$ cat config.mk
export PLATFORM = asap7
export DESIGN_NAME = vend_sequencer
export DESIGN_NICKNAME = d
export VERILOG_FILES = /design/src/rtl/vend_pkg.sv /design/src/rtl/vend_idle_timer.sv /design/src/rtl/vend_sequencer.sv
export SDC_FILE = /design/constraint.sdc
export NUM_CORES = 1
export LEC_CHECK = 0
export ABC_AREA = 1
export CAP_MARGIN = 40
export CORE_UTILIZATION = 60
export CORNER = WC
export CTS_BUF_LIST = BUFx8_ASAP7_75t_R BUFx16f_ASAP7_75t_R
export CTS_CLUSTER_DIAMETER = 10
export CTS_CLUSTER_SIZE = 8
export DETAILED_ROUTE_END_ITERATION = 10
export DONT_BUFFER_PORTS = 1
export PLACE_DENSITY_LB_ADDON = 0.12
export RECOVER_POWER = 25
export SETUP_SLACK_MARGIN = 40.0
export SLEW_MARGIN = 20
export SYNTH_ARGS = -nofsm -noshare
export SYNTH_HDL_FRONTEND = slang
export SYNTH_SLANG_ARGS = --single-unit
export TNS_END_PERCENT = 10
$ cat constraint.sdc
# times in ps, capacitances in fF
create_clock -name clk -period 920 [get_ports clk]
set_input_delay 184 -clock clk [delete_from_list [all_inputs] [get_ports clk]]
set_output_delay 184 -clock clk [all_outputs]
set_load 3 [all_outputs]
$ cat src/rtl/vend_pkg.sv
// Shared types and constants for the vending sequencer: states, coin values, price defaults.
package vend_pkg;

    localparam int unsigned CREDIT_W       = 7;
    localparam int unsigned COIN_LO        = 5;
    localparam int unsigned COIN_HI        = 10;
    localparam int unsigned PRICE_A_DEF    = 40;
    localparam int unsigned PRICE_B_DEF    = 45;
    localparam int unsigned CREDIT_MAX_DEF = 95;

    typedef enum logic [1:0] {
        ST_IDLE   = 2'd0,
        ST_CREDIT = 2'd1,
        ST_VEND   = 2'd2,
        ST_CHANGE = 2'd3
    } state_t;

    // Credit value of a coin; hi selects the 10-unit coin.
    function automatic logic [CREDIT_W-1:0] coin_value(input logic hi);
        return hi ? CREDIT_W'(COIN_HI) : CREDIT_W'(COIN_LO);
    endfunction

endpackage

$ cat src/rtl/vend_idle_timer.sv
// Idle timer: counts enabled cycles and flags expiry when the count reaches TIMEOUT_CYC-1.
module vend_idle_timer #(
    parameter int unsigned TIMEOUT_CYC = 1000
) (
    input  logic clk,
    input  logic reset_n,
    input  logic clear,
    input  logic enable,
    output logic expired
);

    localparam int unsigned CNT_W = $clog2(TIMEOUT_CYC + 1);

    logic [CNT_W-1:0] count_q;
    logic [CNT_W-1:0] count_d;

    assign expired = enable && (count_q == CNT_W'(TIMEOUT_CYC - 1));

    // Saturate at the expiry value so a stalled consumer never sees a wrap.
    always_comb begin
        count_d = count_q;
        if (clear) begin
            count_d = '0;
        end else if (enable && !expired) begin
            count_d = count_q + CNT_W'(1);
        end
    end

    always_ff @(posedge clk or negedge reset_n) begin
        if (!reset_n) begin
            count_q <= '0;
        end else begin
            count_q <= count_d;
        end
    end

endmodule

$ cat src/rtl/vend_sequencer.sv
// Vending sequencer: collects coins, vends on selection, pays change or refunds via handshakes.
module vend_sequencer
    import vend_pkg::*;
#(
    parameter int unsigned PRICE_A     = PRICE_A_DEF,
    parameter int unsigned PRICE_B     = PRICE_B_DEF,
    parameter int unsigned CREDIT_MAX  = CREDIT_MAX_DEF,
    parameter int unsigned TIMEOUT_CYC = 1000
) (
    input  logic       clk,
    input  logic       reset_n,
    input  logic       coin_valid,
    input  logic       coin_type,
    output logic       coin_rej,
    input  logic       sel_valid,
    input  logic       sel_item,
    output logic       sel_nack,
    input  logic       cancel,
    output logic       vend_req,
    input  logic       vend_ack,
    output logic       chg_req,
    input  logic       chg_ack,
    output logic       chg_type,
    output logic [6:0] credit,
    output logic       busy
);

    state_t                state_q, state_d;
    logic [CREDIT_W-1:0]   credit_q, credit_d;
    logic                  coin_rej_q, coin_rej_d;
    logic                  sel_nack_q, sel_nack_d;
    logic                  vend_req_q, vend_req_d;
    logic                  chg_req_q, chg_req_d;
    logic                  chg_type_q, chg_type_d;
    logic                  busy_q, busy_d;
    logic [CREDIT_W-1:0]   coin_sum;
    logic [CREDIT_W-1:0]   price;
    logic                  coin_acc;
    logic                  chg_taken;
    logic                  timer_clr;
    logic                  timer_exp;

    vend_idle_timer #(
        .TIMEOUT_CYC(TIMEOUT_CYC)
    ) u_idle_timer (
        .clk    (clk),
        .reset_n(reset_n),
        .clear  (timer_clr),
        .enable (state_q == ST_CREDIT),
        .expired(timer_exp)
    );

    assign coin_sum = credit_q + coin_value(coin_type);
    assign price    = sel_item ? CREDIT_W'(PRICE_B) : CREDIT_W'(PRICE_A);

    // Next state, credit and registered-output values.
    always_comb begin
        state_d    = state_q;
        credit_d   = credit_q;
        coin_rej_d = 1'b0;
        sel_nack_d = 1'b0;
        coin_acc   = 1'b0;
        chg_taken  = 1'b0;

        case (state_q)
            ST_IDLE, ST_CREDIT: begin
                if (cancel && (state_q == ST_CREDIT)) begin
                    state_d    = ST_CHANGE;
                    coin_rej_d = coin_valid;
                end else if (sel_valid) begin
                    coin_rej_d = coin_valid;
                    if ((state_q == ST_CREDIT) && (credit_q >= price)) begin
                        credit_d = credit_q - price;
                        state_d  = ST_VEND;
                    end else begin
                        sel_nack_d = 1'b1;
                    end
                end else if (coin_valid) begin
                    if (coin_sum <= CREDIT_W'(CREDIT_MAX)) begin
                        credit_d = coin_sum;
                        state_d  = ST_CREDIT;
                        coin_acc = 1'b1;
                    end else begin
                        coin_rej_d = 1'b1;
                    end
                end else if (timer_exp) begin
                    state_d = ST_CHANGE;
                end
            end
            ST_VEND: begin
                coin_rej_d = coin_valid;
                if (vend_req_q && vend_ack) begin
                    state_d = (credit_q != '0) ? ST_CHANGE : ST_IDLE;
                end
            end
            ST_CHANGE: begin
                coin_rej_d = coin_valid;
                if (credit_q == '0) begin
                    state_d = ST_IDLE;
                end else if (chg_req_q && chg_ack) begin
                    chg_taken = 1'b1;
                    credit_d  = credit_q - coin_value(credit_q >= CREDIT_W'(COIN_HI));
                    if (credit_d == '0) begin
                        state_d = ST_IDLE;
                    end
                end
            end
            default: begin
                state_d = ST_IDLE;
            end
        endcase

        // chg_req drops for one cycle after each accepted payout.
        vend_req_d = (state_d == ST_VEND);
        chg_req_d  = (state_d == ST_CHANGE) && !chg_taken;
        chg_type_d = (state_d == ST_CHANGE) && (credit_d >= CREDIT_W'(COIN_HI));
        busy_d     = (state_d == ST_VEND) || (state_d == ST_CHANGE);
        timer_clr  = (state_d != state_q) || coin_acc;
    end

    always_ff @(posedge clk or negedge reset_n) begin
        if (!reset_n) begin
            state_q    <= ST_IDLE;
            credit_q   <= '0;
            coin_rej_q <= 1'b0;
            sel_nack_q <= 1'b0;
            vend_req_q <= 1'b0;
            chg_req_q  <= 1'b0;
            chg_type_q <= 1'b0;
            busy_q     <= 1'b0;
        end else begin
            state_q    <= state_d;
            credit_q   <= credit_d;
            coin_rej_q <= coin_rej_d;
            sel_nack_q <= sel_nack_d;
            vend_req_q <= vend_req_d;
            chg_req_q  <= chg_req_d;
            chg_type_q <= chg_type_d;
            busy_q     <= busy_d;
        end
    end

    assign coin_rej = coin_rej_q;
    assign sel_nack = sel_nack_q;
    assign vend_req = vend_req_q;
    assign chg_req  = chg_req_q;
    assign chg_type = chg_type_q;
    assign credit   = credit_q;
    assign busy     = busy_q;

endmodule

== Yosys cells after proc, flatten, opt, wreduce, memory -nomap -nowiden ==
Cells that the tools add are included.

* $add $sub $neg: 4
* Multipliers: 0
* Div/mod/pow operators: 0
* Magnitude comparators: 4
* Equality and inequality tests: 7
* Shift operators: 0
* Mux-type cells: 42
* Bitwise logic cells: 0
* Reductions and logical operators: 19

{| class="wikitable"
|+ Operators with widths
! operator !! number
|-
| 7-bit 2-to-1 mux || 7
|-
| 2-bit 2-to-1 mux || 11
|-
| 10-bit 2-to-1 mux || 2
|-
| 1-bit 2-to-1 mux || 16
|-
| 7-bit by 4-bit >= comparator with 1-bit output (second input constant) || 2
|-
| 7-bit logical NOT || 2
|-
| 7-bit one-hot mux with 2 select lines || 1
|-
| 10-bit by 1-bit adder with 10-bit output (second input constant) || 1
|-
| 10-bit equality test (second input constant) || 1
|-
| 2-bit equality test (second input constant) || 4
|-
| 1-bit logical AND || 8
|-
| 4-bit 2-to-1 mux || 2
|-
| 7-bit by 4-bit adder with 7-bit output || 1
|-
| 7-bit by 6-bit >= comparator with 1-bit output || 1
|-
| 7-bit less-or-equal comparator (second input constant) || 1
|-
| 7-bit nonzero test || 1
|-
| 7-bit by 4-bit subtractor with 7-bit output || 1
|-
| 7-bit by 6-bit subtractor with 7-bit output || 1
|-
| 2-bit one-hot mux with 3 select lines || 1
|-
| 2-bit OR reduction || 2
|-
| 3-bit 2-to-1 mux || 1
|-
| 2-bit by 1-bit equality test with 1-bit output (second input constant) || 1
|-
| 1-bit logical NOT || 2
|-
| 2-bit logical NOT || 1
|-
| other kinds (4) || 5
|}

* Flip-flop bits (word level): 25
* Latch bits: 0
* Bits in writable memories: 0
* ROM bits: 0
* Input port bits: 9
* Output and inout bits: 13
* Word-level logic and storage cells: 85
* Memories kept: 0

== Longest topological paths before layout ==
Gate-level depths: netlist of the first run.

* Depth after elaboration: 11
* Mapped depth: 19
* Depth with buffers taken out: 17

== Cells and area by module ==
Synthesis of the first run repeated with hierarchy kept, for this count alone.

* Cells, all modules: 321
* Area total of the unflattened synthesis: 39.410 µm²

{| class="wikitable"
|+ By module, submodules not included
! module !! instances !! cells an instance !! area an instance (µm²) !! sequential area each (µm²)
|-
| vend_sequencer || 1 || 233 || 27.542 || 5.307
|-
| vend_idle_timer || 1 || 88 || 11.868 || 3.791
|}

== Worst setup path before layout of the first run ==
OpenSTA, ideal clock, no wires.

* Kind: register -> register
* Start: reg credit_q[5] (netlist: credit[5])
* End: reg u_idle_timer.count_q[0]
* Library setup time: 35.6 ps
* Data arrival time: 705.6 ps
* Required time: 884.4 ps
* Path slack: 178.8 ps
* Cell stages (with the launch flop): 20
* Path buffers: 2
* Period minus slack after synthesis: 741.2 ps
* Path through: DFFASRHQNx1 -> BUFx12f -> AND2x4 -> NAND2x2 -> NOR2x2 -> INVx1 -> AO21x1 -> FAx1 -> XNOR2x2 -> OR4x1 -> NOR2x1 -> NAND2x2 -> INVx2 -> NAND2x1 -> AOI21x1 -> AOI21x1 -> NOR2x2 -> BUFx12f -> AOI21x1 -> NOR2x2

* Word-level cells in the longest chain between the ends: 11
* Elaborated cells on any way between the ends: 30
* Those cells by class: add/sub (2); order compare (3); eq/ne (1); mux (18); reduce/logical (6)

{| class="wikitable"
|+ RTL lines
! item !! line !! text
|-
| from (decl) || vend_sequencer.sv:29 || <nowiki>logic [CREDIT_W-1:0] credit_q, credit_d;</nowiki>
|-
| from (signal assigned) || vend_sequencer.sv:133 || <nowiki>credit_q <= credit_d;</nowiki>
|-
| 7-bit by 4-bit >= comparator with 1-bit output || vend_sequencer.sv:102 || <nowiki>credit_d = credit_q - coin_value(credit_q >= CREDIT_W'(COIN_HI));</nowiki>
|-
| 4-bit 2-to-1 mux || vend_pkg.sv:20 || <nowiki>return hi ? CREDIT_W'(COIN_HI) : CREDIT_W'(COIN_LO);</nowiki>
|-
| 7-bit by 4-bit subtractor with 7-bit output || vend_sequencer.sv:102 ||
|-
| 7-bit logical NOT || vend_sequencer.sv:103 || <nowiki>if (credit_d == '0) begin</nowiki>
|-
| 2-bit 2-to-1 mux || vend_sequencer.sv:103 ||
|-
| 2-bit 2-to-1 mux || vend_sequencer.sv:100 || <nowiki>end else if (chg_req_q && chg_ack) begin</nowiki>
|-
| 2-bit 2-to-1 mux || vend_sequencer.sv:98 || <nowiki>if (credit_q == '0) begin</nowiki>
|-
| 2-bit one-hot mux with 3 select lines || vend_sequencer.sv:65 || <nowiki>case (state_q)</nowiki>
|-
| 2-bit != test || vend_sequencer.sv:118 || <nowiki>timer_clr = (state_d != state_q) || coin_acc;</nowiki>
|-
| 1-bit logical OR * || vend_sequencer.sv:118 ||
|-
| 10-bit 2-to-1 mux or 2-bit nonzero test (tied branches) || -- ||
|-
| to (signal assigned) || vend_idle_timer.sv:33 || <nowiki>count_q <= count_d;</nowiki>
|-
| to (decl) || vend_idle_timer.sv:14 || <nowiki>logic [CNT_W-1:0] count_q;</nowiki>
|}

Every way passes the cells marked *; elsewhere a longest branch is shown, timed or not.
A chain may end at the register's enable or synchronous reset.

== Final worst setup path of the first run ==
* Start: reg credit_q[3] (netlist: credit[3])
* End: reg u_idle_timer.count_q[1]

The elaborated chain is that of the path after synthesis.

==> impl_metrics.env, run 1 <==
export IMPL_worstPathMaxFanout=14
export IMPL_place_gp_congestion=0.5475
export IMPL_clock_path_buffers=2
export IMPL_cts_resized=0
export IMPL_power_frac_clock=0.072
export IMPL_wl_m3_um=323
export IMPL_cts_tree="built"
export IMPL_grt_use_total=0.08702
export IMPL_finalHoldViolCount=0
export IMPL_drc=0
export IMPL_ctsRootBufferMaster="BUFx8"
export IMPL_slew_violations=0
export IMPL_synth_async_reset_ratio=1.000
export IMPL_fin_crit_sh=0.9116
export IMPL_fp_dieArea_um2=103.1
export IMPL_post_cts_setup_buffers=0
export IMPL_cts_buffers=3
export IMPL_die_h_um=10.16
export IMPL_peakVddDrop_uv=1462
export IMPL_postPlaceCellArea_um2=41.07
export IMPL_num_io_pins=22
export IMPL_startpoint_type="flop"
export IMPL_clk_transition_reported_paths_ps=27
export IMPL_fin_nets=341
export IMPL_htree_num_levels=1
export IMPL_p_seq_frac=0.155
export IMPL_yosys_area_top_type="DFFASRHQNx1"
export IMPL_setup_viol=0
export IMPL_clock_skew_ps=2.870
export IMPL_via_per_inst=6.683
export IMPL_first_pass_iters=4
export IMPL_tightest_slew_ps=171.4
export IMPL_wl_m2_um=277
export IMPL_required_ps=958
export IMPL_fillers=358
export IMPL_power_density_mw_per_mm2=5744
export IMPL_die_x_um=10.16
export IMPL_ys_types=35
export IMPL_holdBufCountCts=0
export IMPL_swShare=0.5580
export IMPL_wire_per_inst_um=1.784
export IMPL_hpwl_um=562.1
export IMPL_arrival_ps=876
export IMPL_drtIter0Drc=33
export IMPL_grt_setup_unrepaired="false"
export IMPL_hold_class="primary input to asynchronous set/reset pin"
export IMPL_diodes=0
export IMPL_max_slew_margin=0.4645
export IMPL_start_util=0.6294
export IMPL_synth_area_um2=39.92
export IMPL_p_leak_nw=382.9
export IMPL_cts_sinks=24
export IMPL_p_sw_mw=0.1335
export IMPL_grt_start_max_net_pins=25
export IMPL_coreArea_um2=63.42
export IMPL_grt_pass1_wl_um=1137
export IMPL_wirelength_um=692
export IMPL_area_delta_synth_final_pct=4.383
export IMPL_rr_worst_depth=18
export IMPL_wl_m4_um=78
export IMPL_synth_top_area_frac=0.2279
export IMPL_finalSetupTns_ps=0
export IMPL_power_internal_mw=0.1054
export IMPL_drive_gt1_frac=0.2545
export IMPL_fmax_ghz=1.192
export IMPL_grt_pass1_vias=2345
export IMPL_port_buffers=0
export IMPL_grt_overflow=0
export IMPL_worst_setup_path_type="flop to flop"
export IMPL_combPwrFrac=0.773
export IMPL_min_period_ps=838.7
export IMPL_finalInstanceArea_um2=41.67
export IMPL_synth_avg_cell_area_um2=0.1288
export IMPL_ys_flop_type="DFFASRHQNx1"
export IMPL_cap_violations=0
export IMPL_ys_seq_area_frac=0.2279
export IMPL_clkLatencyLatePin_ps=66
export IMPL_synthCells=310
export IMPL_synth_top_cells_by_area="DFFASRHQNx1 (23%), AOI21x1 (8.5%), XOR2x2 (8.4%), OAI21x1 (6.4%), NOR2x1 (5.7%)"
export IMPL_row_count=29
export IMPL_synth_seq_cells=24
export IMPL_ys_warnings_count=1
export IMPL_ant_nets=0
export IMPL_run_status="finished, final reports clean"
export IMPL_cp_end_kind="flop"
export IMPL_via_count=2593
## cell usage in the layout (no fill, tap or decap), drive strengths merged, types with 15 or more instances in the layout
master / count
AOI21: 29
OAI21: 22
XOR2: 22
DFFASRHQN: 24
TIEHI: 24
AO21: 19
NOR2: 31
NAND2: 33
AND2: 15
INV: 52
## through the flow
stage | hold slack, ps | setup WS [ps] | std cells | util | power (mW)
2_1_floorplan | 121.0 | 178.8 | 333 | - | 0.2204
3_3_place_gp | 126.6 | 99.48 | 384 | 0.6476 | 0.2212
3_5_place_dp | 127.3 | 86.13 | 384 | 0.6476 | 0.2227
4_1_cts | 82.15 | 86.31 | 388 | 0.6570 | 0.2402
5_1_grt | 80.60 | 51.08 | 388 | 0.6570 | 0.2502
6_report | 82.40 | 81.31 | 388 | 0.6570 | 0.2393
## cell type report
class	instances	area (µm²)	area share
multi-input cells	220	26.32	0.6316
clock inverters	1	0.07290	0.001749
well taps	58	1.691	0.04059
flip-flops and latches	24	9.098	0.2183
inverters	51	2.362	0.05668
repair buffers	7	0.5540	0.01330
clock buffers	3	0.5249	0.01260
tie cells	24	1.050	0.02519
## power by group through the flow
stage	logic, mW	clock network, mW	registers (mW)
floorplan	0.186	0	0.0341
global placement	0.184	0	0.0373
detailed placement	0.185	0	0.0376
CTS	0.186	0.0174	0.0371
global route	0.195	0.0180	0.0376
finish	0.185	0.0173	0.0370
## synthesized netlist by cell type (4+ instances only)
library cell / number
AND2x2: 13
AND3x1: 10
AO21x1: 19
AOI21x1: 29
AOI22x1: 4
BUFx6f: 8
DFFASRHQNx1: 24
INVx1: 44
INVx2: 6
NAND2x1: 23
NAND2x2: 10
NAND3x1: 7
NAND3x2: 7
NOR2x1: 26
NOR2x2: 5
OAI21x1: 22
OR4x1: 4
XOR2x2: 21
## routing by layer
metal / vias up / global-route usage / part of all wire
M6: 0 / 0 / 0
M4: 16 / 0.02095 / 0.11
M5: 0 / 0.01385 / 0.020
M7: - / 0 / 0
M2: 1438 / 0.2227 / 0.40
M3: 141 / 0.1663 / 0.47
M1: 998 / - / -
## worst max-delay path, cell delays in order (launching register included)
cell	delay (ps)
DFFASRHQNx1	138
INVx4	43
AND2x2	47
NOR2x2	35
INVx1	19
AO21x1	39
FAx1	54
XNOR2x2	73
OR4x1	57
NOR2x1	29
NAND2x2	20
INVx2	14
NAND2x1	13
AOI21x1	26
AOI21x1	27
NOR2x2	37
BUFx5	75
NAND3x1	33
NAND2x2	24
## kinds of logic (layout without fill, tap and decap cells)
kind of cell             Yosys count  count (layout)  share of synthesized area
AND/OR/NAND/NOR                  113             113                     0.3262
AO/OA/AOI/OAI                     81              81                     0.2272
buffers and inverters             65              62                     0.1118
adder cells (fa/ha/maj)            1               1                   0.005113
XOR/XNOR                          25              25                     0.1008
flip-flops                        24              24                     0.2279
other                              1              24                   0.001096
## flip-flops by register name, indices dropped and copies added, names as in the netlist
name	count
credit	7
chg_type	1
vend_req	1
sel_nack	1
state_q	2
u_idle_timer.count_q	10
coin_rej	1
chg_req	1
## final timing paths
kind	from	end	slack [ps]
min	reset_n	u_idle_timer.count_q[5]	82
max in group asynchronous	reset_n	u_idle_timer.count_q[5]	821
max reg2reg	credit[3]	u_idle_timer.count_q[1]	81
min reg2reg	u_idle_timer.count_q[2]	u_idle_timer.count_q[2]	126
max	credit[3]	u_idle_timer.count_q[1]	81
min in group clk	coin_valid	coin_rej	120
Note: power is estimated with default switching activity, not from simulation.
==> run 2: changes to the inputs <==
- MAX_ROUTING_LAYER: not set -> M5
- clock period: 920 -> 1000 ps (I/O delays scaled with it)
==> impl_metrics.env, run 2 (same netlist as run 1, synthesis figures left out) <==
export IMPL_run_status="finished, final reports clean"
export IMPL_min_period_ps=858.9
export IMPL_rr_endpoint="u_idle_timer.count_q[3]"
export IMPL_regMostFlops="u_idle_timer.count_q"
export IMPL_final_cell_mix="INVx1 (44), AOI21x1 (29), NOR2x1 (26), DFFASRHQNx1 (24), TIEHIx1 (24)"
export IMPL_setup_worst_path_start="credit[3]"
export IMPL_via_per_inst=6.709
export IMPL_total_power_mw=0.2179
export IMPL_area_delta_synth_final_pct=3.725
export IMPL_required_ps=1036
export IMPL_final_util=0.6529
export IMPL_die_h_um=10.16
export IMPL_tightest_slew_ps=238.2
export IMPL_htree_num_levels=1
export IMPL_fin_ws_ps=141.1
export IMPL_finalInstanceArea_um2=41.41
export IMPL_m4_usage=0.01934
export IMPL_diodes=0
export IMPL_arrival_ps=895
export IMPL_drive_gt1_frac=0.2477
export IMPL_hpwl_um=552.6
export IMPL_m3_usage=0.1706
export IMPL_worstPathMaxFanout=18
export IMPL_final_cells=385
export IMPL_dp_cells=381
export IMPL_path_cells="INVx4, AND2x2, NOR2x2, INVx1, AO21x1, FAx1, XNOR2x2, OR4x1, NOR2x1, NAND2x2, INVx2, NAND2x1, AOI21x1, AOI21x1, NOR2x2, NAND3x1, NAND2x2"
export IMPL_grt_overflow=0
export IMPL_hold_class="primary input to asynchronous set/reset pin"
export IMPL_cap_violations=0
export IMPL_busiest_layer="M2"
export IMPL_clkLatencyLatePin_ps=66
export IMPL_slew_violations=0
export IMPL_fp_dieArea_um2=103.1
export IMPL_power_density_mw_per_mm2=5262
export IMPL_worst_r2r_startpoint="credit[3]"
export IMPL_wire_per_inst_um=1.800
export IMPL_postPlaceCellArea_um2=40.81
export IMPL_via_count=2583
export IMPL_num_io_pins=22
export IMPL_regArea_um2=9.098
export IMPL_fillers=373
export IMPL_fin_crit_sh=0.8589
export IMPL_multiInputGateArea_um2=26.32
export IMPL_port_buffers=0
export IMPL_fin_nets=338
export IMPL_place_gp_congestion=0.6034
export IMPL_cts_sinks=24
export IMPL_grt_use_total=0.1161
export IMPL_use_m2=0.2269
export IMPL_pre_cts_ws_ps=143.6
export IMPL_largest_register_ff_count=10
export IMPL_r2r_slack_ps=141
export IMPL_ant_nets=0
export IMPL_clock_skew_ps=3.259
export IMPL_grt_start_max_net_pins=25
export IMPL_grt_setup_unrepaired="false"
export IMPL_wirelength_um=693
export IMPL_max_stage_delay_ps=137
export IMPL_drc=0
export IMPL_clock_path_buffers=2
export IMPL_fmax_ghz=1.164
export IMPL_coreArea_um2=63.42
export IMPL_p_leak_nw=378.1
export IMPL_clk_transition_reported_paths_ps=27
export IMPL_max_slew_margin=0.2557
export IMPL_cts_resized=0
export IMPL_cp_end_kind="flop"
export IMPL_worst_setup_path_type="flop to flop"
export IMPL_ctsRootBufferMaster="BUFx8"
export IMPL_finalSetupTns_ps=0
export IMPL_finalHoldViolCount=0
export IMPL_cts_buffers=3
export IMPL_first_pass_iters=3
export IMPL_cts_tree="built"
export IMPL_hold_slack_ps=98.06
export IMPL_post_cts_setup_buffers=0
export IMPL_grt_pass1_wl_um=1162
export IMPL_holdBufCountCts=0
export IMPL_setup_viol=0
export IMPL_row_count=29
export IMPL_grt_pass1_vias=2395
export IMPL_start_util=0.6294
export IMPL_final_common_cell="INVx1"
export IMPL_peakVddDrop_uv=1492
export IMPL_drtIter0Drc=49
export IMPL_rr_worst_depth=17
export IMPL_cpMaxStageDelayCell="DFFASRHQNx1"
export IMPL_die_x_um=10.16
export IMPL_startpoint_type="flop"
-- run 2: area by class of cell --
| cell class | count | area share |
|---|---|---|
| tie | 24 | 0.02535 |
| clock inverter | 1 | 0.001761 |
| multi-input combinational | 220 | 0.6356 |
| clock buffer | 3 | 0.01268 |
| sequential | 24 | 0.2197 |
| tap | 58 | 0.04085 |
| timing repair buffer | 4 | 0.007042 |
| inverter | 51 | 0.05704 |
-- run 2: how the worst max path moves through the flow --
stage                               to  slack [ps]  depth (start not counted)
2_1_floorplan  u_idle_timer.count_q[0]         259                         19
3_3_place_gp   u_idle_timer.count_q[1]         157                         17
3_5_place_dp   u_idle_timer.count_q[2]         144                         17
4_1_cts        u_idle_timer.count_q[2]         143                         17
5_1_grt        u_idle_timer.count_q[3]         107                         17
6_report       u_idle_timer.count_q[3]         141                         17
-- run 2: report_power, final --
part           total (mW)  internal, mW  switching (mW)
Clock              0.0159       0.00835         0.00755
Sequential         0.0364        0.0273         0.00905
Combinational       0.166        0.0592           0.106
Total               0.218        0.0949           0.123
-- run 2: worst max-delay path: cells and delay by family (launching register included) --
family          cells  cell delay (ps)
compound gates      3               91
xor+xnor            1               74
fa+ha+maj           1               56
buf+inv             3               75
flops               1              137
simple gates        9              385
-- run 2: layer usage --
layer,up-vias,routed length (µm)
M7,-,0
M6,0,0
M5,0,16
M4,18,71
M3,141,325
M2,1431,279
M1,993,-
==> run 3: changes to the inputs <==
- ABC_AREA: 1 -> not set
==> impl_metrics.env, run 3 <==
export IMPL_run_status="finished, final reports clean"
export IMPL_htree_num_levels=1
export IMPL_setup_worst_path_start="credit[2]"
export IMPL_clkLatencyLatePin_ps=64
export IMPL_grt_use_total=0.1192
export IMPL_finalHoldViolCount=0
export IMPL_wirelength_um=680
export IMPL_power_internal_mw=0.08447
export IMPL_ys_types=42
export IMPL_swShare=0.5040
export IMPL_port_buffers=0
export IMPL_wl_m2_um=239
export IMPL_rr_endpoint="u_idle_timer.count_q[2]"
export IMPL_max_slew_margin=0.4424
export IMPL_grt_setup_unrepaired="false"
export IMPL_wire_per_inst_um=2.054
export IMPL_rr_worst_depth=14
export IMPL_power_density_mw_per_mm2=4864
export IMPL_grt_start_max_net_pins=25
export IMPL_post_cts_setup_buffers=0
export IMPL_holdBufCountCts=0
export IMPL_synth_area_um2=33.75
export IMPL_first_pass_iters=4
export IMPL_via_count=2583
export IMPL_grt_pass1_wl_um=1056
export IMPL_drc=0
export IMPL_pre_cts_ws_ps=183.0
export IMPL_fin_ws_ps=175.6
export IMPL_clock_skew_ps=2.829
export IMPL_min_period_ps=824.4
export IMPL_fillers=310
export IMPL_ys_warnings_count=1
export IMPL_cap_violations=0
export IMPL_grt_pass1_vias=2239
export IMPL_fp_dieArea_um2=90.25
export IMPL_setup_viol=0
export IMPL_synth_seq_cells=24
export IMPL_ctsRootBufferMaster="BUFx8"
export IMPL_via_per_inst=7.804
export IMPL_p_leak_nw=333.8
export IMPL_worstPathMaxFanout=11
export IMPL_cts_tree="built"
export IMPL_total_power_mw=0.1710
export IMPL_worst_r2r_startpoint="credit[2]"
export IMPL_clock_path_buffers=2
export IMPL_endpoint="u_idle_timer.count_q[2]"
export IMPL_synth_avg_cell_area_um2=0.1264
export IMPL_coreArea_um2=54.33
export IMPL_clk_transition_reported_paths_ps=24
export IMPL_largest_register_ff_count=10
export IMPL_die_h_um=9.500
export IMPL_ant_nets=0
export IMPL_synth_top_cells_by_area="DFFASRHQNx1 (27%), AND3x1 (6.0%), NAND2x1 (5.7%), OR3x1 (5.2%), AO21x1 (4.1%)"
export IMPL_final_cell_mix="DFFASRHQNx1 (24), TIEHIx1 (24), AND3x1 (23), NAND2x1 (22), OR3x1 (20)"
export IMPL_drive_gt1_frac=0.2491
export IMPL_fin_nets=289
export IMPL_r2r_slack_ps=176
export IMPL_synth_async_reset_ratio=1.000
export IMPL_cp_end_kind="flop"
export IMPL_drtIter0Drc=71
export IMPL_fmax_ghz=1.213
export IMPL_p_sw_mw=0.08618
export IMPL_peakVddDrop_uv=1057
export IMPL_grt_overflow=0
export IMPL_p_seq_frac=0.180
export IMPL_slew_violations=0
export IMPL_hpwl_um=513.8
export IMPL_cts_resized=0
export IMPL_start_util=0.6213
export IMPL_ys_flop_type="DFFASRHQNx1"
export IMPL_wl_m4_um=69
export IMPL_power_frac_clock=0.086
export IMPL_finalSetupTns_ps=0
export IMPL_die_x_um=9.500
export IMPL_fin_crit_sh=0.8244
export IMPL_place_gp_congestion=0.5957
export IMPL_worst_setup_path_type="flop to flop"
export IMPL_arrival_ps=882
export IMPL_tightest_slew_ps=178.4
export IMPL_num_io_pins=22
export IMPL_yosys_area_top_type="DFFASRHQNx1"
export IMPL_final_cells=331
export IMPL_startpoint_type="flop"
export IMPL_cts_buffers=3
export IMPL_area_delta_synth_final_pct=4.146
export IMPL_required_ps=1058
export IMPL_hold_slack_ps=100.3
export IMPL_dp_cells=328
export IMPL_row_count=27
export IMPL_ys_seq_area_frac=0.2695
export IMPL_ys_top_cells_by_count="DFFASRHQNx1 (24), AND3x1 (23), NAND2x1 (22)"
export IMPL_synth_top_area_frac=0.2695
export IMPL_yosysMostFrequentCell="DFFASRHQNx1"
export IMPL_regMostFlops="u_idle_timer.count_q"
export IMPL_wl_m3_um=355
export IMPL_hold_class="primary input to asynchronous set/reset pin"
export IMPL_cts_sinks=24
export IMPL_combPwrFrac=0.734
export IMPL_diodes=0
export IMPL_synthCells=267
run 3: cell types whose count changed after synthesis, moves of 6 or more:
| cell | previous run | this run |
|---|---|---|
| NAND3x2 | 7 | 0 |
| OR3x1 | 2 | 20 |
| AOI21x1 | 29 | 4 |
| OA211x2 | 3 | 9 |
| BUFx2 | 2 | 15 |
| OAI21x1 | 22 | 9 |
| AO221x1 | 0 | 6 |
| XOR2x2 | 21 | 4 |
| INVx1 | 44 | 18 |
| AND3x1 | 10 | 23 |
| OA21x2 | 0 | 12 |
| NOR2x1 | 26 | 9 |
| NAND2x2 | 10 | 0 |
run 3: metrics by stage:
| step | utilization | area [µm²] |
|---|---|---|
| 4_1_cts | 0.6471 | 35.15 |
| 3_5_place_dp | 0.6374 | 34.63 |
| 3_3_place_gp | 0.6374 | 34.63 |
| 6_report | 0.6471 | 35.15 |
| 2_1_floorplan | - | 34.76 |
| 5_1_grt | 0.6471 | 35.15 |
run 3: cell type report:
| cell class | count | area [µm²] | share of cell area |
|---|---|---|---|
| Inverter | 23 | 1.166 | 0.03318 |
| Tie cell | 24 | 1.050 | 0.02986 |
| Timing Repair Buffer | 8 | 0.5832 | 0.01659 |
| Multi-Input combinational cell | 195 | 21.16 | 0.6018 |
| Sequential cell | 24 | 9.098 | 0.2588 |
| Tap cell | 54 | 1.575 | 0.04479 |
| Clock buffer | 3 | 0.5249 | 0.01493 |
run 3: worst min-delay path by stage:
stage	from	endpoint	slack (ps)	cells after the start
CTS	reset_n	coin_rej	99	0
floorplan	u_idle_timer.count_q[8]	u_idle_timer.count_q[8]	99	2
global route	reset_n	coin_rej	98	0
global placement	u_idle_timer.count_q[8]	u_idle_timer.count_q[8]	103	2
detailed placement	u_idle_timer.count_q[8]	u_idle_timer.count_q[8]	106	2
finish	reset_n	coin_rej	100	0
run 3: cells by family after synthesis:
family / after synthesis / synth area share
DFF: 24 / 0.2695
xor gates and xnor gates: 6 / 0.02851
and+or+nand+nor: 114 / 0.3205
other: 1 / 0.001296
AOI/OAI and AO/OA: 74 / 0.2717
adders and majority gates: 1 / 0.006048
buffers and inverters: 47 / 0.1024
run 3: worst max-delay path, stage by stage (launching register included):
cell and delay (ps):
DFFASRHQNx1 80, BUFx2 56, AO21x1 49, NAND2x1 26
INVx1 43, AO21x1 42, AOI22x1 21, FAx1 120
AND5x1 50, OA211x2 58, OA21x2 39, OR3x1 56
AO21x1 35, OA211x2 71, OA211x2 67
run 3: routing by layer:
layer  GRT usage  up-vias  part of all wire
M2        0.1947     1438              0.35
M7             -        -                 0
M6             -        0                 0
M3        0.2054      180              0.52
M5       0.02303        0             0.024
M4       0.01654       12              0.10
M1             -      953                 -
run 3: power groups by stage:
stage               clock network, mW  registers [mW]  logic [mW]
global route                   0.0154          0.0311       0.130
detailed placement                  0          0.0312       0.124
global placement                    0          0.0311       0.124
finish                         0.0146          0.0308       0.126
CTS                            0.0148          0.0308       0.125
floorplan                           0          0.0295       0.125
